**src/rtl/peripheral_spram_axi4_scheduler_if.sv**
```systemverilog
`default_nettype none
// ============================================================================
// Module   : peripheral_spram_axi4_scheduler_if
// Brief    : AXI4 request/data/response bundle between the bus and the scheduler
// Revision : 1.0
// ============================================================================
interface peripheral_spram_axi4_scheduler_if #(
   parameter int AXI_ID_WIDTH   = 10,
   parameter int AXI_ADDR_WIDTH = 64,
   parameter int AXI_DATA_WIDTH = 64,
   parameter int AXI_STRB_WIDTH = AXI_DATA_WIDTH / 8
);
   logic [AXI_ID_WIDTH-1:0]   axi_aw_id;
   logic [AXI_ADDR_WIDTH-1:0] axi_aw_addr;
   logic [7:0]                axi_aw_len;
   logic                      axi_aw_valid;
   logic                      axi_aw_ready;
   logic [AXI_ID_WIDTH-1:0]   axi_ar_id;
   logic [AXI_ADDR_WIDTH-1:0] axi_ar_addr;
   logic [7:0]                axi_ar_len;
   logic                      axi_ar_valid;
   logic                      axi_ar_ready;
   logic [AXI_DATA_WIDTH-1:0] axi_w_data;
   logic [AXI_STRB_WIDTH-1:0] axi_w_strb;
   logic                      axi_w_last;
   logic                      axi_w_valid;
   logic                      axi_w_ready;
   logic [AXI_ID_WIDTH-1:0]   axi_r_id;
   logic [AXI_DATA_WIDTH-1:0] axi_r_data;
   logic [1:0]                axi_r_resp;
   logic                      axi_r_last;
   logic                      axi_r_valid;
   logic                      axi_r_ready;
   logic [AXI_ID_WIDTH-1:0]   axi_b_id;
   logic [1:0]                axi_b_resp;
   logic                      axi_b_valid;
   logic                      axi_b_ready;

   modport slave (
      input  axi_aw_id, axi_aw_addr, axi_aw_len, axi_aw_valid,
      output axi_aw_ready,
      input  axi_ar_id, axi_ar_addr, axi_ar_len, axi_ar_valid,
      output axi_ar_ready,
      input  axi_w_data, axi_w_strb, axi_w_last, axi_w_valid,
      output axi_w_ready,
      output axi_r_id, axi_r_data, axi_r_resp, axi_r_last, axi_r_valid,
      input  axi_r_ready,
      output axi_b_id, axi_b_resp, axi_b_valid,
      input  axi_b_ready
   );

   modport master (
      output axi_aw_id, axi_aw_addr, axi_aw_len, axi_aw_valid,
      input  axi_aw_ready,
      output axi_ar_id, axi_ar_addr, axi_ar_len, axi_ar_valid,
      input  axi_ar_ready,
      output axi_w_data, axi_w_strb, axi_w_last, axi_w_valid,
      input  axi_w_ready,
      input  axi_r_id, axi_r_data, axi_r_resp, axi_r_last, axi_r_valid,
      output axi_r_ready,
      input  axi_b_id, axi_b_resp, axi_b_valid,
      output axi_b_ready
   );
endinterface
`default_nettype wire

```
**src/rtl/peripheral_spram_axi4_scheduler.sv**
```systemverilog
`default_nettype none
// ============================================================================
// Module   : peripheral_spram_axi4_scheduler
// Brief    : Serialises AXI4 INCR bursts onto one SPRAM port, one access/cycle.
//            Optional macro SPRAM_AXI4_RANGE_CHECK_EN flags out-of-range bursts.
// Revision : 1.0
// ============================================================================
module peripheral_spram_axi4_scheduler #(
   parameter int AXI_ID_WIDTH   = 10,
   parameter int AXI_ADDR_WIDTH = 64,
   parameter int AXI_DATA_WIDTH = 64,
   parameter int AXI_STRB_WIDTH = AXI_DATA_WIDTH / 8,
   parameter int RAM_ADDR_WIDTH = 10
) (
   input  wire logic                          clk_i,
   input  wire logic                          rst_i,
   peripheral_spram_axi4_scheduler_if.slave   axi,
   output logic                               ram_req_o,
   output logic                               ram_we_o,
   output logic [RAM_ADDR_WIDTH-1:0]          ram_addr_o,
   output logic [AXI_DATA_WIDTH-1:0]          ram_wdata_o,
   output logic [AXI_STRB_WIDTH-1:0]          ram_be_o,
   input  wire logic [AXI_DATA_WIDTH-1:0]     ram_rdata_i
);
   localparam int         ADDR_LSB    = $clog2(AXI_STRB_WIDTH);
   localparam logic [1:0] RESP_OKAY   = 2'd0;
   localparam logic [1:0] RESP_SLVERR = 2'd2;

   typedef enum logic [2:0] {
      S_IDLE  = 3'd0,
      S_WRITE = 3'd1,
      S_WRESP = 3'd2,
      S_RREQ  = 3'd3,
      S_RLAT  = 3'd4,
      S_RDATA = 3'd5
   } state_t;

   state_t                    state_q;
   logic [AXI_ID_WIDTH-1:0]   id_q;
   logic [RAM_ADDR_WIDTH-1:0] addr_q;
   logic [7:0]                len_q;
   logic [7:0]                cnt_q;
   logic [1:0]                resp_q;
   logic                      oor_q;
   logic [AXI_DATA_WIDTH-1:0] rdata_q;
   logic                      prio_wr_q;
   logic                      w_ready_q;
   logic                      b_valid_q;
   logic                      r_valid_q;
   logic                      r_last_q;

   logic w_grant_wr;
   logic w_grant_rd;
   logic w_aw_oor;
   logic w_ar_oor;
   logic w_beat_last;
   logic w_wr_beat;
   logic w_unused_addr;

`ifdef SPRAM_AXI4_RANGE_CHECK_EN
   assign w_aw_oor = |axi.axi_aw_addr[AXI_ADDR_WIDTH-1:RAM_ADDR_WIDTH+ADDR_LSB];
   assign w_ar_oor = |axi.axi_ar_addr[AXI_ADDR_WIDTH-1:RAM_ADDR_WIDTH+ADDR_LSB];
   assign w_unused_addr = ^{axi.axi_aw_addr[ADDR_LSB-1:0], axi.axi_ar_addr[ADDR_LSB-1:0]};
`else
   // Upper address bits alias modulo depth, so they are deliberately dropped.
   assign w_aw_oor = 1'b0;
   assign w_ar_oor = 1'b0;
   assign w_unused_addr = ^{axi.axi_aw_addr[AXI_ADDR_WIDTH-1:RAM_ADDR_WIDTH+ADDR_LSB],
                            axi.axi_aw_addr[ADDR_LSB-1:0],
                            axi.axi_ar_addr[AXI_ADDR_WIDTH-1:RAM_ADDR_WIDTH+ADDR_LSB],
                            axi.axi_ar_addr[ADDR_LSB-1:0]};
`endif

   // A tie goes to whichever channel was not granted last.
   assign w_grant_wr  = (state_q == S_IDLE) && axi.axi_aw_valid &&
                        (!axi.axi_ar_valid || prio_wr_q);
   assign w_grant_rd  = (state_q == S_IDLE) && axi.axi_ar_valid && !w_grant_wr;
   assign w_beat_last = (cnt_q == len_q);
   assign w_wr_beat   = (state_q == S_WRITE) && axi.axi_w_valid;

   always_ff @(posedge clk_i or posedge rst_i) begin
      if (rst_i) begin
         state_q   <= S_IDLE;
         id_q      <= '0;
         addr_q    <= '0;
         len_q     <= '0;
         cnt_q     <= '0;
         resp_q    <= RESP_OKAY;
         oor_q     <= 1'b0;
         rdata_q   <= '0;
         prio_wr_q <= 1'b1;
         w_ready_q <= 1'b0;
         b_valid_q <= 1'b0;
         r_valid_q <= 1'b0;
         r_last_q  <= 1'b0;
      end else begin
         case (state_q)
            S_IDLE: begin
               if (w_grant_wr) begin
                  id_q      <= axi.axi_aw_id;
                  addr_q    <= axi.axi_aw_addr[RAM_ADDR_WIDTH+ADDR_LSB-1:ADDR_LSB];
                  len_q     <= axi.axi_aw_len;
                  cnt_q     <= '0;
                  oor_q     <= w_aw_oor;
                  resp_q    <= w_aw_oor ? RESP_SLVERR : RESP_OKAY;
                  prio_wr_q <= 1'b0;
                  w_ready_q <= 1'b1;
                  state_q   <= S_WRITE;
               end else if (w_grant_rd) begin
                  id_q      <= axi.axi_ar_id;
                  addr_q    <= axi.axi_ar_addr[RAM_ADDR_WIDTH+ADDR_LSB-1:ADDR_LSB];
                  len_q     <= axi.axi_ar_len;
                  cnt_q     <= '0;
                  oor_q     <= w_ar_oor;
                  resp_q    <= w_ar_oor ? RESP_SLVERR : RESP_OKAY;
                  prio_wr_q <= 1'b1;
                  state_q   <= S_RREQ;
               end
            end
            S_WRITE: begin
               if (axi.axi_w_valid) begin
                  // The beat count, not w_last, terminates the burst.
                  if (axi.axi_w_last != w_beat_last) begin
                     resp_q <= RESP_SLVERR;
                  end
                  if (w_beat_last) begin
                     w_ready_q <= 1'b0;
                     b_valid_q <= 1'b1;
                     state_q   <= S_WRESP;
                  end else begin
                     cnt_q  <= cnt_q + 8'd1;
                     addr_q <= addr_q + 1'b1;
                  end
               end
            end
            S_WRESP: begin
               if (axi.axi_b_ready) begin
                  b_valid_q <= 1'b0;
                  state_q   <= S_IDLE;
               end
            end
            S_RREQ: begin
               state_q <= S_RLAT;
            end
            S_RLAT: begin
               rdata_q   <= oor_q ? '0 : ram_rdata_i;
               r_valid_q <= 1'b1;
               r_last_q  <= w_beat_last;
               state_q   <= S_RDATA;
            end
            S_RDATA: begin
               if (axi.axi_r_ready) begin
                  r_valid_q <= 1'b0;
                  if (r_last_q) begin
                     state_q <= S_IDLE;
                  end else begin
                     cnt_q   <= cnt_q + 8'd1;
                     addr_q  <= addr_q + 1'b1;
                     state_q <= S_RREQ;
                  end
               end
            end
            default: begin
               state_q <= S_IDLE;
            end
         endcase
      end
   end

   assign axi.axi_aw_ready = w_grant_wr;
   assign axi.axi_ar_ready = w_grant_rd;
   assign axi.axi_w_ready  = w_ready_q;
   assign axi.axi_b_id     = id_q;
   assign axi.axi_b_resp   = resp_q;
   assign axi.axi_b_valid  = b_valid_q;
   assign axi.axi_r_id     = id_q;
   assign axi.axi_r_data   = rdata_q;
   assign axi.axi_r_resp   = resp_q;
   assign axi.axi_r_last   = r_last_q;
   assign axi.axi_r_valid  = r_valid_q;

   assign ram_we_o    = w_wr_beat && !oor_q;
   assign ram_req_o   = ram_we_o || ((state_q == S_RREQ) && !oor_q);
   assign ram_addr_o  = addr_q;
   assign ram_wdata_o = ram_we_o ? axi.axi_w_data : '0;
   assign ram_be_o    = ram_we_o ? axi.axi_w_strb : '0;
endmodule
`default_nettype wire
```
**src/flat_wrapper.sv**
```systemverilog
// flat-port wrapper written by rule: the top's interface ports become plain ports
module peripheral_spram_axi4_scheduler_flat 
#(
   parameter int AXI_ID_WIDTH   = 10,
   parameter int AXI_ADDR_WIDTH = 64,
   parameter int AXI_DATA_WIDTH = 64,
   parameter int AXI_STRB_WIDTH = AXI_DATA_WIDTH / 8,
   parameter int RAM_ADDR_WIDTH = 10
)
  (clk_i, rst_i, ram_req_o, ram_we_o, ram_addr_o, ram_wdata_o, ram_be_o, ram_rdata_i, axi_axi_aw_id, axi_axi_aw_addr, axi_axi_aw_len, axi_axi_aw_valid, axi_axi_aw_ready, axi_axi_ar_id, axi_axi_ar_addr, axi_axi_ar_len, axi_axi_ar_valid, axi_axi_ar_ready, axi_axi_w_data, axi_axi_w_strb, axi_axi_w_last, axi_axi_w_valid, axi_axi_w_ready, axi_axi_r_id, axi_axi_r_data, axi_axi_r_resp, axi_axi_r_last, axi_axi_r_valid, axi_axi_r_ready, axi_axi_b_id, axi_axi_b_resp, axi_axi_b_valid, axi_axi_b_ready);
  peripheral_spram_axi4_scheduler_if #(.AXI_ID_WIDTH(AXI_ID_WIDTH), .AXI_ADDR_WIDTH(AXI_ADDR_WIDTH), .AXI_DATA_WIDTH(AXI_DATA_WIDTH), .AXI_STRB_WIDTH(AXI_STRB_WIDTH)) axi_i ();
  input  wire logic clk_i;
  input  wire logic rst_i;
  output logic ram_req_o;
  output logic ram_we_o;
  output logic [RAM_ADDR_WIDTH-1:0] ram_addr_o;
  output logic [AXI_DATA_WIDTH-1:0] ram_wdata_o;
  output logic [AXI_STRB_WIDTH-1:0] ram_be_o;
  input  wire logic [AXI_DATA_WIDTH-1:0] ram_rdata_i;
  input wire logic [$bits(axi_i.axi_aw_id)-1:0] axi_axi_aw_id;
  input wire logic [$bits(axi_i.axi_aw_addr)-1:0] axi_axi_aw_addr;
  input wire logic [$bits(axi_i.axi_aw_len)-1:0] axi_axi_aw_len;
  input wire logic [$bits(axi_i.axi_aw_valid)-1:0] axi_axi_aw_valid;
  output wire logic [$bits(axi_i.axi_aw_ready)-1:0] axi_axi_aw_ready;
  input wire logic [$bits(axi_i.axi_ar_id)-1:0] axi_axi_ar_id;
  input wire logic [$bits(axi_i.axi_ar_addr)-1:0] axi_axi_ar_addr;
  input wire logic [$bits(axi_i.axi_ar_len)-1:0] axi_axi_ar_len;
  input wire logic [$bits(axi_i.axi_ar_valid)-1:0] axi_axi_ar_valid;
  output wire logic [$bits(axi_i.axi_ar_ready)-1:0] axi_axi_ar_ready;
  input wire logic [$bits(axi_i.axi_w_data)-1:0] axi_axi_w_data;
  input wire logic [$bits(axi_i.axi_w_strb)-1:0] axi_axi_w_strb;
  input wire logic [$bits(axi_i.axi_w_last)-1:0] axi_axi_w_last;
  input wire logic [$bits(axi_i.axi_w_valid)-1:0] axi_axi_w_valid;
  output wire logic [$bits(axi_i.axi_w_ready)-1:0] axi_axi_w_ready;
  output wire logic [$bits(axi_i.axi_r_id)-1:0] axi_axi_r_id;
  output wire logic [$bits(axi_i.axi_r_data)-1:0] axi_axi_r_data;
  output wire logic [$bits(axi_i.axi_r_resp)-1:0] axi_axi_r_resp;
  output wire logic [$bits(axi_i.axi_r_last)-1:0] axi_axi_r_last;
  output wire logic [$bits(axi_i.axi_r_valid)-1:0] axi_axi_r_valid;
  input wire logic [$bits(axi_i.axi_r_ready)-1:0] axi_axi_r_ready;
  output wire logic [$bits(axi_i.axi_b_id)-1:0] axi_axi_b_id;
  output wire logic [$bits(axi_i.axi_b_resp)-1:0] axi_axi_b_resp;
  output wire logic [$bits(axi_i.axi_b_valid)-1:0] axi_axi_b_valid;
  input wire logic [$bits(axi_i.axi_b_ready)-1:0] axi_axi_b_ready;
  assign axi_i.axi_aw_id = axi_axi_aw_id;
  assign axi_i.axi_aw_addr = axi_axi_aw_addr;
  assign axi_i.axi_aw_len = axi_axi_aw_len;
  assign axi_i.axi_aw_valid = axi_axi_aw_valid;
  assign axi_axi_aw_ready = axi_i.axi_aw_ready;
  assign axi_i.axi_ar_id = axi_axi_ar_id;
  assign axi_i.axi_ar_addr = axi_axi_ar_addr;
  assign axi_i.axi_ar_len = axi_axi_ar_len;
  assign axi_i.axi_ar_valid = axi_axi_ar_valid;
  assign axi_axi_ar_ready = axi_i.axi_ar_ready;
  assign axi_i.axi_w_data = axi_axi_w_data;
  assign axi_i.axi_w_strb = axi_axi_w_strb;
  assign axi_i.axi_w_last = axi_axi_w_last;
  assign axi_i.axi_w_valid = axi_axi_w_valid;
  assign axi_axi_w_ready = axi_i.axi_w_ready;
  assign axi_axi_r_id = axi_i.axi_r_id;
  assign axi_axi_r_data = axi_i.axi_r_data;
  assign axi_axi_r_resp = axi_i.axi_r_resp;
  assign axi_axi_r_last = axi_i.axi_r_last;
  assign axi_axi_r_valid = axi_i.axi_r_valid;
  assign axi_i.axi_r_ready = axi_axi_r_ready;
  assign axi_axi_b_id = axi_i.axi_b_id;
  assign axi_axi_b_resp = axi_i.axi_b_resp;
  assign axi_axi_b_valid = axi_i.axi_b_valid;
  assign axi_i.axi_b_ready = axi_axi_b_ready;
  peripheral_spram_axi4_scheduler #(.AXI_ID_WIDTH(AXI_ID_WIDTH), .AXI_ADDR_WIDTH(AXI_ADDR_WIDTH), .AXI_DATA_WIDTH(AXI_DATA_WIDTH), .AXI_STRB_WIDTH(AXI_STRB_WIDTH), .RAM_ADDR_WIDTH(RAM_ADDR_WIDTH)) u_core (.clk_i(clk_i), .rst_i(rst_i), .axi(axi_i), .ram_req_o(ram_req_o), .ram_we_o(ram_we_o), .ram_addr_o(ram_addr_o), .ram_wdata_o(ram_wdata_o), .ram_be_o(ram_be_o), .ram_rdata_i(ram_rdata_i));
endmodule
```
**config.mk**
```make
export PLATFORM = asap7
export DESIGN_NAME = peripheral_spram_axi4_scheduler_flat
export DESIGN_NICKNAME = d
export VERILOG_FILES = /design/src/rtl/peripheral_spram_axi4_scheduler_if.sv /design/src/rtl/peripheral_spram_axi4_scheduler.sv /design/src/flat_wrapper.sv
export SDC_FILE = /design/constraint.sdc
export NUM_CORES = 1
export LEC_CHECK = 0
export BUFFER_PORTS_ARGS = -buffer_cell BUFx2_ASAP7_75t_R
export CAP_MARGIN = 20
export CELL_PAD_IN_SITES_DETAIL_PLACEMENT = 2
export CELL_PAD_IN_SITES_GLOBAL_PLACEMENT = 2
export CORE_UTILIZATION = 25
export CORNER = TC
export DETAILED_ROUTE_END_ITERATION = 10
export GPL_TIMING_DRIVEN = 1
export PLACE_DENSITY = 0.9
export SLEW_MARGIN = 20
export SYNTH_ARGS = -nofsm -noshare
export SYNTH_HDL_FRONTEND = slang
export SYNTH_SLANG_ARGS = --single-unit
```
**constraint.sdc**
```tcl
# times in ps, capacitances in fF
create_clock -name clk_i -period 669 [get_ports clk_i]
set_clock_uncertainty 5 [all_clocks]
set_input_delay 133.8 -clock clk_i [delete_from_list [all_inputs] [get_ports clk_i]]
set_output_delay 133.8 -clock clk_i [all_outputs]
set_load 0.5 [all_outputs]
```
# == After elaboration in Yosys (flattened, before gate mapping) ==
# Cells that the tools add are included.
# word_totals
ff_bits,111
latch_bits,0
mem_bits_rw,0
rom_bits,0
in_bits,308
output_inout_bits,178
memories,0
# op_classes
addsub,2
multipliers,0
div_mod_pow,0
magnitude_cmp,0
n_eq_ne,16
n_shift,0
n_mux,48
bitwise_logic,0
n_reduce_logical,25
# op_table
cell,count
$mux W64,2
$mux W10,8
$mux W8,9
$pmux W10 S3,1
$pmux W8 S3,1
$mux W3,6
$pmux W3 S6,1
$ne A2 B2 Y1 const B,6
$reduce_and A4 Y1,3
$mux W1,11
$add A10 B1 Y10 const B,1
$mux W2,5
$add A8 B1 Y8 const B,1
$eq A8 B8 Y1,1
$reduce_bool A2 Y1,4
$logic_and A1 B1 Y1,7
$eq A3 B2 Y1 const B,2
$eq A3 B3 Y1 const B,2
$pmux W1 S2,3
$reduce_and A6 Y1,1
$reduce_and A5 Y1,1
$ne A2 B1 Y1 const B,2
$pmux W2 S2,1
$reduce_and A2 Y1,2
other kinds (7),10

# == Depth between registers and ports, before layout ==
# Gate-level depths: netlist (run 1).
# depth
ltp_word,8
depth_mapped,10

# == Least setup slack after synthesis (run 1) ==
# No wires, ideal clock.
# synth_path
path_type,input to output
startpoint,input axi_axi_aw_valid
endpoint,output axi_axi_aw_ready
t_arrival_ps,253.3
t_required_ps,530.2
setup_slack_ps,276.9
stages,5
path_cell_list,INVx1 AO21x1 OR3x1 INVx1 BUFx2
# synth_via
elab_chain_len,2
# synth_lines
item,line_no,text
"start, declared",flat_wrapper.sv:23,input wire logic [$bits(axi_i.axi_aw_valid)-1:0] axi_axi_aw_valid;
$logic_and A1 B1 Y1 (2 in series),peripheral_spram_axi4_scheduler.sv:75,assign w_grant_wr = (state_q == S_IDLE) && axi.axi_aw_valid &&
"end, declared",flat_wrapper.sv:24,output wire logic [$bits(axi_i.axi_aw_ready)-1:0] axi_axi_aw_ready;
# No other way between the ends.

# == Worst setup path in the final report (run 1) ==
# layout_path
startpoint,register u_core.state_q[0]
endpoint,output ram_wdata_o[7]
# layout_via
elab_chain_len,4
# layout_lines
item,line_no,text
"start, declared",peripheral_spram_axi4_scheduler.sv:38,state_t state_q;
"start signal, assigned",peripheral_spram_axi4_scheduler.sv:83,state_q <= S_IDLE;
"start signal, assigned",peripheral_spram_axi4_scheduler.sv:108,state_q <= S_WRITE;
"start signal, assigned",peripheral_spram_axi4_scheduler.sv:117,state_q <= S_RREQ;
$eq A3 B1 Y1,peripheral_spram_axi4_scheduler.sv:79,assign w_wr_beat = (state_q == S_WRITE) && axi.axi_w_valid;
$logic_and A1 B1 Y1,peripheral_spram_axi4_scheduler.sv:79,
$logic_and A1 B1 Y1,peripheral_spram_axi4_scheduler.sv:182,assign ram_we_o = w_wr_beat && !oor_q;
$mux W64,peripheral_spram_axi4_scheduler.sv:185,assign ram_wdata_o = ram_we_o ? axi.axi_w_data : '0;
"end, declared",flat_wrapper.sv:17,output logic [AXI_DATA_WIDTH-1:0] ram_wdata_o;
# No other way between the ends.

==> flow_summary_export.csv, run 1 <==
group,metric,value,unit
worst_setup_path,crit_path_max_fanout,61,
clocking,cts_inserted_buffers,9,
worst_setup_path,critical_path.startpoint_type,"register",
power_and_ir_drop,pwr_density,8920,nW/um^2
logic_synthesis,synthesis.area_per_instance,0.132,um^2
route,avgViaCountPerCell,6.35,
clocking,cts.clk_slew.worst_paths,34,ps
run,maxCapViolations,0,
worst_setup_path,cp.required,530,ps
sta,grt_setup_unrepaired,"no",
floorplan,floorplan.die_area,445,um^2
sta,timing_max_transition_violations_final,0,
power_and_ir_drop,cellLeakagePower,90.3,nW
clocking,numClockSinks,109,
power_and_ir_drop,swShare,0.371,
power_and_ir_drop,combinational_share_of_power,0.543,
global_route,grt_use_total,0.0874,
placed_design,hpwl_dp,2670,um
clocking,cts-htree-levels,3,
sta,finalSetupTns,0,ps
power_and_ir_drop,vdd.ir_drop.worst,1690,uV
min_path,min_path_type,"reg -> reg",
sta,fin_crit_sh,0.844,
sta,fmax,1.77,GHz
worst_setup_path,worst_setup_path_startpoint,"u_core.state_q[0]",
global_route,grt_start_max_net_pins,62,
route,drc,0,
worst_setup_path,worstReg2RegStart,"u_core.state_q[0]",
logic_synthesis,synth_cells,691,
power_and_ir_drop,fraction_of_power_consumed_by_the_clock_network,0.095,
global_route,grt_pass1_vias,8007,
route,wl_per_cell,2.57,um
worst_setup_path,endpoint,"ram_wdata_o[7]",
floorplan,row_count,70,
clocking,cts_post_setup_buffers_inserted,0,
floorplan,floorplan.io_pins,486,
sta,min_period,564,ps
global_route,first_pass_grt_wire_length,4850,um
clocking,cts-hold-fix-buffers,0,
sta,worstMarginPinSlew,227,ps
floorplan,initial_core_util,0.253,
route,vias,8090,
logic_synthesis,synth.yosys.seq_area_share,0.453,
floorplan,die_width,21.1,um
floorplan,dieHeight,21.1,um
clocking,cts_tree,"built",
route,detailedRoute.firstPassIterationCount,4,
global_route,gr-total-overflow,0,
floorplan,floorplan.core_area,360,um^2
route,finalWirelength,3280,um
worst_setup_path,critical_path_class,"reg -> out",
finish,n_antenna_cell,0,
clocking,cts_buffer_depth,2,
clocking,insertion_delay_to_the_later_sink_of_the_worst_skew_pair,72,ps
finish,flow.area_growth_from_synthesis,37.2,%
power_and_ir_drop,power.sequential.fraction,0.362,
sta,slew-limit-headroom,0.292,
route,routedLengthm2,1240,um
worst_setup_path,worst-r2r-cell-count,6,
finish,layout.nets,1438,
power_and_ir_drop,p_int,0.701,mW
sta,setup_ws,105,ps
logic_synthesis,yosys_most_used_dff,"DFFASRHQNx1",
logic_synthesis,synth_warnings,1,
power_and_ir_drop,p_switching,0.414,mW
placed_design,buffers_on_ports,375,
route,m3RoutedLength,1260,um
logic_synthesis,syn_area,91.2,um^2
route,detail_route.iter0.violations,138,
run_status,status,"finished, final reports clean",
logic_synthesis,synthArstFlopShare,1.00,
clocking,cts.root.buffer_cell,"BUFx4",
route,wl_m4,515,um
worst_setup_path,worst-r2r-setup-slack,235,ps
placed_design,place_worst_setup_slack,182,ps
sta,report.final.setup_viol,0,
logic_synthesis,synth.distinct_cells,36,
finish,drive_above_1_share,0.493,
worst_setup_path,critical_path.endpoint_type,"output pin",
clocking,cts.repair.resized,0,
finish,mostFrequentLayoutCell,"BUFx2",
logic_synthesis,post_synthesis_sequential_element_count,109,
worst_setup_path,rr_endpoint,"u_core.ram_addr_o[4]",
route,postRouteAntennaNets,0,
sta,timing.final.hold_violations,0,
placed_design,gp_congestion,0.578,
finish,layout_common_cells,"BUFx2, INVx1, DFFASRHQNx1, TIEHIx1, NAND2x1",
worst_setup_path,critical_path_arrival,426,ps
[state kept, by name, summed over array words and instances, names as in the netlist]
| signal | count |
|---|---|
| u_core.axi.axi_b_valid | 1 |
| u_core.state_q | 3 |
| u_core.prio_wr_q | 1 |
| u_core.axi.axi_r_valid | 1 |
| u_core.axi.axi_w_ready | 1 |
| u_core.axi.axi_b_resp | 1 |
| u_core.len_q | 8 |
| u_core.axi.axi_r_last | 1 |
| u_core.axi.axi_b_id | 10 |
| u_core.ram_addr_o | 10 |
| u_core.cnt_q | 8 |
| u_core.axi.axi_r_data | 64 |
[worst max-delay path, cell delays in order, from the launching register on]
cell and delay, ps:
DFFASRHQNx1 95, INVx4 23, AND3x1 68, BUFx3 81, AND3x1 40, BUFx2 21
[cell usage after synthesis, types with 10 or more instances]
cell type | count | area (um^2)
INVx1 | 117 | 5.12
DFFASRHQNx1 | 109 | 41.3
NAND2x1 | 90 | 7.87
OA21x2 | 86 | 8.78
AND3x1 | 81 | 7.09
BUFx2 | 55 | 4.01
OA211x2 | 27 | 3.15
AO21x1 | 20 | 1.75
AND2x2 | 16 | 1.40
OR3x1 | 12 | 1.05
OAI21x1 | 11 | 1.28
OR2x2 | 11 | 0.962
XNOR2x2 | 10 | 1.60
[worst min-delay path by stage]
stage               cells after the start                    from                      to  slack [ps]
finish                                  1  u_core.axi.axi_w_ready  u_core.axi.axi_w_ready          52
global route                            1  u_core.axi.axi_w_ready  u_core.axi.axi_w_ready          53
CTS                                     1  u_core.axi.axi_w_ready  u_core.axi.axi_w_ready          52
detailed placement                      1  u_core.axi.axi_w_ready  u_core.axi.axi_w_ready          53
global placement                        1  u_core.axi.axi_w_ready  u_core.axi.axi_w_ready          52
floorplan                               1  u_core.axi.axi_r_valid  u_core.axi.axi_r_valid          50
[cells by family (layout without fill, tap and decap cells)]
family / Yosys count / count (layout) / share of synthesized area
AND/OR/NAND/NOR: 225 / 225 / 0.221
buffers and inverters: 182 / 517 / 0.113
AO/OA/AOI/OAI: 162 / 162 / 0.192
other: 2 / 111 / 0.000959
XOR/XNOR: 11 / 11 / 0.0195
flip-flops: 109 / 109 / 0.453
[final cells by class]
| cell class | instances | area [um^2] |
|---|---|---|
| inverter | 118 | 5.23 |
| clock buffer | 10 | 0.991 |
| fill | 2197 | 235 |
| timing repair buffer | 383 | 28.2 |
| tie | 111 | 4.86 |
| sequential | 109 | 41.3 |
| tap | 140 | 4.08 |
| multi-input combinational | 398 | 39.5 |
| clock inverter | 6 | 1.04 |
[per-stage QoR]
| stage | util | hold WS [ps] | cells | power [mW] | instance area [um^2] |
|---|---|---|---|---|---|
| floorplan | - | 50.1 | 800 | 0.858 | 96.0 |
| global placement | 0.342 | 52.3 | 1259 | 1.01 | 123 |
| detailed placement | 0.342 | 52.7 | 1259 | 1.02 | 123 |
| CTS | 0.347 | 51.7 | 1275 | 1.13 | 125 |
| global route | 0.347 | 52.9 | 1275 | 1.17 | 125 |
| finish | 0.347 | 51.8 | 1275 | 1.12 | 125 |
[routing by layer]
layer | vias up | track usage | share of wire
M2 | 4311 | 0.192 | 0.38
M1 | 2979 | - | -
M4 | 206 | 0.0630 | 0.16
M5 | 2 | 0.0426 | 0.079
M7 | - | 0 | 0
M6 | 2 | 0 | 0
M3 | 590 | 0.141 | 0.38
[power by group through the flow]
stage | combinational [mW] | sequential [mW] | clock, mW
2_1_floorplan | 0.464 | 0.394 | 0
3_3_place_gp | 0.600 | 0.408 | 0
3_5_place_dp | 0.612 | 0.411 | 0
4_1_cts | 0.614 | 0.405 | 0.110
5_1_grt | 0.641 | 0.410 | 0.115
6_report | 0.606 | 0.404 | 0.106
(Power assumes the default switching activity.)
==> inputs of run 2 (changes only) <==
--- a/config.mk
+++ b/config.mk
@@ -5,15 +5,16 @@
 export SDC_FILE = /design/constraint.sdc
 export NUM_CORES = 1
 export LEC_CHECK = 0
+export ABC_AREA = 1
 export BUFFER_PORTS_ARGS = -buffer_cell BUFx2_ASAP7_75t_R
 export CAP_MARGIN = 20
 export CELL_PAD_IN_SITES_DETAIL_PLACEMENT = 2
 export CELL_PAD_IN_SITES_GLOBAL_PLACEMENT = 2
-export CORE_UTILIZATION = 25
+export CORE_UTILIZATION = 23
 export CORNER = TC
 export DETAILED_ROUTE_END_ITERATION = 10
 export GPL_TIMING_DRIVEN = 1
-export PLACE_DENSITY = 0.9
+export PLACE_DENSITY = 0.86
 export SLEW_MARGIN = 20
 export SYNTH_ARGS = -nofsm -noshare
 export SYNTH_HDL_FRONTEND = slang
==> constraint.sdc (replaced) <==
# times in ps, capacitances in fF
create_clock -name clk_i -period 490 [get_ports clk_i]
set_clock_uncertainty 5 [all_clocks]
set_input_delay 98 -clock clk_i [delete_from_list [all_inputs] [get_ports clk_i]]
set_output_delay 98 -clock clk_i [all_outputs]
set_load 0.5 [all_outputs]
==> run 2 against run 1 <==
Critical path depth grew 1. Register-to-register slack lost 180 ps. Cell count is 6.4% higher. Count of clock-buffer cells in the layout up 2. Hold slack got worse by 31 ps. Flip-flop and latch count unchanged. Worst setup slack worse by 95 ps. Total power increased by 39%. Via count increased by 5.3%. Core utilization is 2.7 points lower. Clock power increased by 44%. Final area increased by 6.4%. Critical path type unchanged.
==> flow_summary_export.csv, run 2 <==
group,metric,value,unit
floorplan,die_width,22.6,um
clocking,cts.clk_slew.worst_paths,34,ps
placed_design,numPlacedInstances,1338,
run_status,status,"finished, final reports clean",
sta,timing_max_transition_violations_final,0,
power_and_ir_drop,pwr_density,11700,nW/um^2
finish,flow.area_growth_from_synthesis,36.9,%
logic_synthesis,synth_top_area_share,0.425,
global_route,first_pass_grt_wire_length,5230,um
finish,mostFrequentLayoutCell,"BUFx2",
logic_synthesis,post-synth-top-count-cell,"AO21x1",
power_and_ir_drop,vdd.ir_drop.worst,2680,uV
floorplan,row_count,75,
run,maxCapViolations,0,
logic_synthesis,yosys_most_used_dff,"DFFASRHQNx1",
power_and_ir_drop,power.sequential.fraction,0.328,
route,detail_route.iter0.violations,206,
route,postRouteAntennaNets,0,
floorplan,initial_core_util,0.234,
clocking,cts_inserted_buffers,9,
worst_setup_path,cp.required,387,ps
route,wl_m4,557,um
logic_synthesis,synth.distinct_cells,32,
worst_setup_path,critical_path_class,"reg -> out",
finish,n_antenna_cell,0,
worst_setup_path,crit_path_max_fanout,73,
clocking,insertion_delay_to_the_later_sink_of_the_worst_skew_pair,72,ps
route,finalWirelength,3620,um
global_route,grt_use_total,0.0846,
min_path,min_path_type,"in -> async",
power_and_ir_drop,cellLeakagePower,94.8,nW
route,drc,0,
sta,min_period,480,ps
sta,report.final.setup_viol,0,
worst_setup_path,sequence_of_cells_on_the_critical_path,"INVx3 > NAND2x2 > NOR2x1 > BUFx6f > AND3x1 > BUFx2",
global_route,grt_pass1_vias,8543,
global_route,gr-total-overflow,0,
floorplan,floorplan.io_pins,486,
route,m3RoutedLength,1430,um
floorplan,floorplan.core_area,416,um^2
clocking,cts_post_setup_buffers_inserted,0,
power_and_ir_drop,fraction_of_power_consumed_by_the_clock_network,0.099,
worst_setup_path,worst-r2r-setup-slack,58,ps
worst_setup_path,worst_setup_path_startpoint,"u_core.state_q[0]",
clocking,cts-htree-levels,3,
finish,largest_register_ff_count,64,
sta,grt_setup_unrepaired,"no",
sta,finalSetupTns,0,ps
power_and_ir_drop,combinational_share_of_power,0.573,
clocking,cts_buffer_depth,2,
logic_synthesis,synthArstFlopShare,1.00,
sta,timing.final.hold_violations,0,
finish,drive_above_1_share,0.387,
power_and_ir_drop,p_switching,0.662,mW
clocking,cts.root.buffer_cell,"BUFx4",
clocking,numClockSinks,109,
global_route,grt_start_max_net_pins,77,
placed_design,hpwl_dp,2990,um
logic_synthesis,syn_area,97.3,um^2
worst_setup_path,critical_path.startpoint_type,"register",
sta,hold-worst-slack,21.1,ps
logic_synthesis,post_synthesis_sequential_element_count,109,
power_and_ir_drop,p_int,0.890,mW
finish,fin_cells,1356,
sta,worstMarginPinSlew,218,ps
logic_synthesis,synth_cells,753,
worst_setup_path,critPathMaxStageDelay,90,ps
logic_synthesis,ys_top_cells_by_count,"AO21x1, INVx1, NOR2x1",
route,vias,8517,
worst_setup_path,cp_num_cells,6,
sta,fmax,2.08,GHz
power_and_ir_drop,swShare,0.427,
worst_setup_path,endpoint,"ram_wdata_o[52]",
worst_setup_path,worst-path-buf-inv,3,
floorplan,dieHeight,22.6,um
logic_synthesis,synth.yosys.seq_area_share,0.425,
logic_synthesis,cell_type_contributing_the_most_total_cell_area_after_synthesis,"DFFASRHQNx1",
sta,slew-limit-headroom,0.319,
worst_setup_path,critical_path.endpoint_type,"output pin",
clocking,cts.repair.resized,0,
worst_setup_path,crit_path_top_delay_cell,"DFFASRHQNx1",
floorplan,floorplan.die_area,509,um^2
logic_synthesis,synthesis.area_per_instance,0.129,um^2
route,wl_per_cell,2.67,um
finish,final.fill_count,2471,
finish,layout_common_cells,"BUFx2, AO21x1, NOR2x1",
logic_synthesis,synthTopCellsByArea,"DFFASRHQNx1, AO21x1, NOR2x1",
logic_synthesis,synth_warnings,1,
worst_setup_path,worst-r2r-cell-count,10,
sta,fin_crit_sh,0.980,
route,avgViaCountPerCell,6.28,
route,routedLengthm2,1320,um
worst_setup_path,critical_path_arrival,377,ps
worst_setup_path,worstReg2RegStart,"u_core.state_q[0]",
finish,layout.nets,1509,
worst_setup_path,rr_endpoint,"u_core.cnt_q[5]",
clocking,cts-hold-fix-buffers,0,
placed_design,gp_congestion,0.624,
route,detailedRoute.firstPassIterationCount,4,
placed_design,buffers_on_ports,375,
worst_setup_path,timing.critical_path.max_delay_family,"flip-flops",
clocking,cts_tree,"built",
## run 2: changes by cell type after synthesis, moves of 6 or more
cell | previous run | this run
OR2x2 | 11 | 1
OA211x2 | 27 | 0
NAND2x1 | 90 | 22
XOR2x2 | 0 | 17
NOR2x1 | 3 | 112
OAI21x1 | 11 | 27
NAND2x2 | 0 | 10
OR3x1 | 12 | 6
AND3x1 | 81 | 101
AOI21x1 | 5 | 11
OA21x2 | 86 | 12
AO21x1 | 20 | 114
AND2x2 | 16 | 4
## run 2: worst min-delay path by stage
stage,from,to,depth (start not counted)
3_3_place_gp,u_core.axi.axi_w_ready,u_core.axi.axi_w_ready,1
2_1_floorplan,u_core.axi.axi_b_resp[1],u_core.axi.axi_b_resp[1],1
5_1_grt,rst_i,u_core.axi.axi_r_data[57],2
6_report,rst_i,u_core.axi.axi_r_data[57],2
3_5_place_dp,u_core.axi.axi_w_ready,u_core.axi.axi_w_ready,1
4_1_cts,axi_axi_b_ready,u_core.state_q[1],2
## run 2: cell families after synthesis
kind of cell	share of synthesized area
DFF	0.425
and+or+nand+nor	0.252
AOI/OAI and AO/OA	0.173
buffers and inverters	0.108
other	0.000899
xor gates and xnor gates	0.0417
## run 2: power groups by stage
stage | clock, mW | sequential, mW | combinational, mW
6_report | 0.153 | 0.510 | 0.889
5_1_grt | 0.166 | 0.519 | 0.948
4_1_cts | 0.158 | 0.512 | 0.903
3_5_place_dp | 0 | 0.520 | 0.899
3_3_place_gp | 0 | 0.515 | 0.885
2_1_floorplan | 0 | 0.502 | 0.688
## run 2: metal layers
layer,global-route usage,vias up,part of all wire
M6,0,0,0
M7,0,-,0
M2,0.178,4589,0.36
M1,-,3153,-
M3,0.141,562,0.40
M4,0.0603,213,0.15
M5,0.0447,0,0.086
## run 2: layout make-up
type                            instances  area [um^2]  area share
Multi-Input combinational cell        462         45.4       0.341
Sequential cell                       109         41.3       0.310
Timing Repair Buffer                  394         29.8       0.223
Inverter                              114         5.09      0.0382
Tie cell                              111         4.86      0.0364
Tap cell                              150         4.37      0.0328
Clock buffer                           12         1.37      0.0103
Clock inverter                          4         1.06     0.00799
## run 2: through the flow
stage / setup slack, ps / area, um^2 / util / total power, mW
after CTS: 19.7 / 133 / 0.319 / 1.57
after global routing: 2.22 / 133 / 0.321 / 1.63
after detailed placement: 55.6 / 130 / 0.313 / 1.42
after floorplan: 158 / 102 / - / 1.19
after global placement: 60.2 / 130 / 0.313 / 1.40
final: 9.73 / 133 / 0.321 / 1.55
==> inputs of run 3 (changes only) <==
--- a/config.mk
+++ b/config.mk
@@ -8,13 +8,13 @@
 export ABC_AREA = 1
 export BUFFER_PORTS_ARGS = -buffer_cell BUFx2_ASAP7_75t_R
 export CAP_MARGIN = 20
-export CELL_PAD_IN_SITES_DETAIL_PLACEMENT = 2
-export CELL_PAD_IN_SITES_GLOBAL_PLACEMENT = 2
-export CORE_UTILIZATION = 23
+export CELL_PAD_IN_SITES_DETAIL_PLACEMENT = 0
+export CELL_PAD_IN_SITES_GLOBAL_PLACEMENT = 1
+export CORE_UTILIZATION = 29
 export CORNER = TC
 export DETAILED_ROUTE_END_ITERATION = 10
 export GPL_TIMING_DRIVEN = 1
-export PLACE_DENSITY = 0.86
+export PLACE_DENSITY = 0.85
 export SLEW_MARGIN = 20
 export SYNTH_ARGS = -nofsm -noshare
 export SYNTH_HDL_FRONTEND = slang
==> run 3 against run 2 <==
Cell count shrank 1.6%. Clock power is essentially flat. Routed wire length shrank 14%. Hold slack gained 8.9 ps. Die area shrank 19%. Flip-flop and latch count is the same. Combinational power shrank 2%.
==> flow_summary_export.csv, run 3 (synthesis results as in run 2) <==
group,metric,value,unit
worst_setup_path,worstReg2RegStart,"u_core.state_q[0]",
global_route,gr-total-overflow,0,
power_and_ir_drop,fraction_of_power_consumed_by_the_clock_network,0.099,
global_route,first_pass_grt_wire_length,4480,um
floorplan,floorplan.io_pins,486,
worst_setup_path,critical_path_class,"reg -> out",
worst_setup_path,critPathMaxStageDelay,89,ps
placed_design,hpwl_dp,2530,um
placed_design,buffers_on_ports,375,
clocking,cts.root.buffer_cell,"BUFx4",
worst_setup_path,cp_num_cells,5,
route,detailedRoute.firstPassIterationCount,4,
clocking,cts-hold-fix-buffers,0,
floorplan,die_width,20.3,um
finish,largest_register_ff_count,64,
worst_setup_path,cp.required,387,ps
clocking,cts.repair.resized,0,
clocking,numClockSinks,109,
finish,mostFrequentLayoutCell,"BUFx2",
worst_setup_path,endpoint,"axi_axi_aw_ready",
power_and_ir_drop,pwr_density,11600,nW/um^2
route,postRouteAntennaNets,0,
sta,report.final.setup_viol,0,
route,vias,8332,
finish,design_area,132,um^2
worst_setup_path,crit_path_top_delay_cell,"DFFASRHQNx1",
power_and_ir_drop,cellLeakagePower,93.1,nW
route,avgViaCountPerCell,6.25,
power_and_ir_drop,vdd.ir_drop.worst,3090,uV
worst_setup_path,worst-r2r-cell-count,8,
finish,final.fill_count,1723,
power_and_ir_drop,p_switching,0.657,mW
worst_setup_path,critical_path_arrival,366,ps
worst_setup_path,critical_path.endpoint_type,"output pin",
route,finalWirelength,3100,um
finish,flow.area_growth_from_synthesis,35.4,%
sta,timing.final.hold_violations,0,
route,drc,0,
clocking,cts_post_setup_buffers_inserted,0,
worst_setup_path,worst-path-buf-inv,3,
placed_design,dpl_cell_area,129,um^2
power_and_ir_drop,power.sequential.fraction,0.331,
sta,fin_crit_sh,0.956,
sta,worstMarginPinSlew,189,ps
finish,n_antenna_cell,0,
power_and_ir_drop,swShare,0.430,
sta,slew-limit-headroom,0.409,
floorplan,row_count,67,
sta,setup_ws,21.4,ps
clocking,cts_tree,"built",
worst_setup_path,worst-r2r-setup-slack,40,ps
worst_setup_path,timing.critical_path.max_delay_family,"buffers and inverters",
sta,timing_max_transition_violations_final,0,
clocking,cts_inserted_buffers,9,
worst_setup_path,rr_endpoint,"u_core.cnt_q[5]",
run_status,status,"finished, final reports clean",
worst_setup_path,critical_path.startpoint_type,"register",
run,maxCapViolations,0,
worst_setup_path,crit_path_max_fanout,14,
placed_design,gp_congestion,0.585,
finish,drive_above_1_share,0.384,
global_route,grt_pass1_vias,7674,
sta,finalSetupTns,0,ps
floorplan,initial_core_util,0.295,
placed_design,place_worst_setup_slack,44.0,ps
global_route,grt_start_max_net_pins,74,
finish,layout.core_utilization,0.399,
sta,grt_setup_unrepaired,"no",
route,wl_per_cell,2.32,um
global_route,grt_use_total,0.0877,
sta,fmax,2.13,GHz
clocking,cts.clk_slew.worst_paths,35,ps
route,detail_route.iter0.violations,174,
floorplan,dieHeight,20.3,um
sta,min_period,469,ps
clocking,insertion_delay_to_the_later_sink_of_the_worst_skew_pair,71,ps
floorplan,floorplan.core_area,330,um^2
clocking,cts-htree-levels,3,
finish,layout_common_cells,"BUFx2, AO21x1, NOR2x1",
power_and_ir_drop,p_int,0.872,mW
floorplan,floorplan.die_area,413,um^2
worst_setup_path,sequence_of_cells_on_the_critical_path,"AND3x1 > BUFx3 > NAND2x1 > INVx1 > BUFx2",
finish,layout.nets,1503,
power_and_ir_drop,combinational_share_of_power,0.570,
clocking,cts_buffer_depth,2,
worst_setup_path,worst_setup_path_startpoint,"u_core.state_q[0]",
min_path,min_path_type,"in -> reg",
run 3: worst reg2reg max path: stages, from the launching register on:
cell and delay [ps]:
DFFASRHQNx1 89, AND3x1 80, NAND2x2 28, OA21x2 38, NAND2x2 38, NOR2x2 70, INVx4 51, NAND2x1 18
NAND2x1 15
run 3: power groups by stage:
stage / clock network, mW / registers [mW] / logic (mW)
5_1_grt: 0.162 / 0.514 / 0.923
3_5_place_dp: 0 / 0.517 / 0.876
6_report: 0.151 / 0.507 / 0.872
2_1_floorplan: 0 / 0.502 / 0.688
4_1_cts: 0.154 / 0.508 / 0.879
3_3_place_gp: 0 / 0.515 / 0.869
run 3: final cells by class:
class | count | area (um^2) | share of cell area
clock buffers | 9 | 0.919 | 0.00697
clock inverters | 7 | 1.53 | 0.0116
inverters | 114 | 5.09 | 0.0386
multi-input cells | 462 | 45.4 | 0.344
flip-flops and latches | 109 | 41.3 | 0.314
well taps | 134 | 3.91 | 0.0297
tie cells | 111 | 4.86 | 0.0368
repair buffers | 388 | 28.8 | 0.218
run 3: how the worst min path moves through the flow:
stage	cells after the start	to	slack, ps	from
2_1_floorplan	1	u_core.axi.axi_b_resp[1]	51	u_core.axi.axi_b_resp[1]
3_3_place_gp	1	u_core.axi.axi_b_resp[1]	54	u_core.axi.axi_b_resp[1]
3_5_place_dp	1	u_core.axi.axi_w_ready	53	u_core.axi.axi_w_ready
4_1_cts	2	u_core.state_q[1]	29	axi_axi_b_ready
5_1_grt	2	u_core.state_q[1]	27	axi_axi_b_ready
6_report	2	u_core.state_q[1]	30	axi_axi_b_ready
run 3: through the flow:
step / hold WS, ps / total power [mW] / std cells
after global placement: 54.1 / 1.38 / 1318
final: 29.9 / 1.53 / 1334
after global routing: 27.4 / 1.60 / 1334
after CTS: 28.5 / 1.54 / 1334
after detailed placement: 53.5 / 1.39 / 1318
after floorplan: 51.3 / 1.19 / 862
run 3: layer usage:
| layer | share of wire | GRT usage | vias up | wire length [um] |
|---|---|---|---|---|
| M1 | - | - | 3141 | - |
| M2 | 0.37 | 0.202 | 4321 | 1140 |
| M3 | 0.37 | 0.139 | 664 | 1160 |
| M4 | 0.18 | 0.0552 | 204 | 545 |
| M5 | 0.082 | 0.0436 | 2 | 253 |
| M6 | 0 | 0 | 0 | 0 |
| M7 | 0 | 0 | - | 0 |
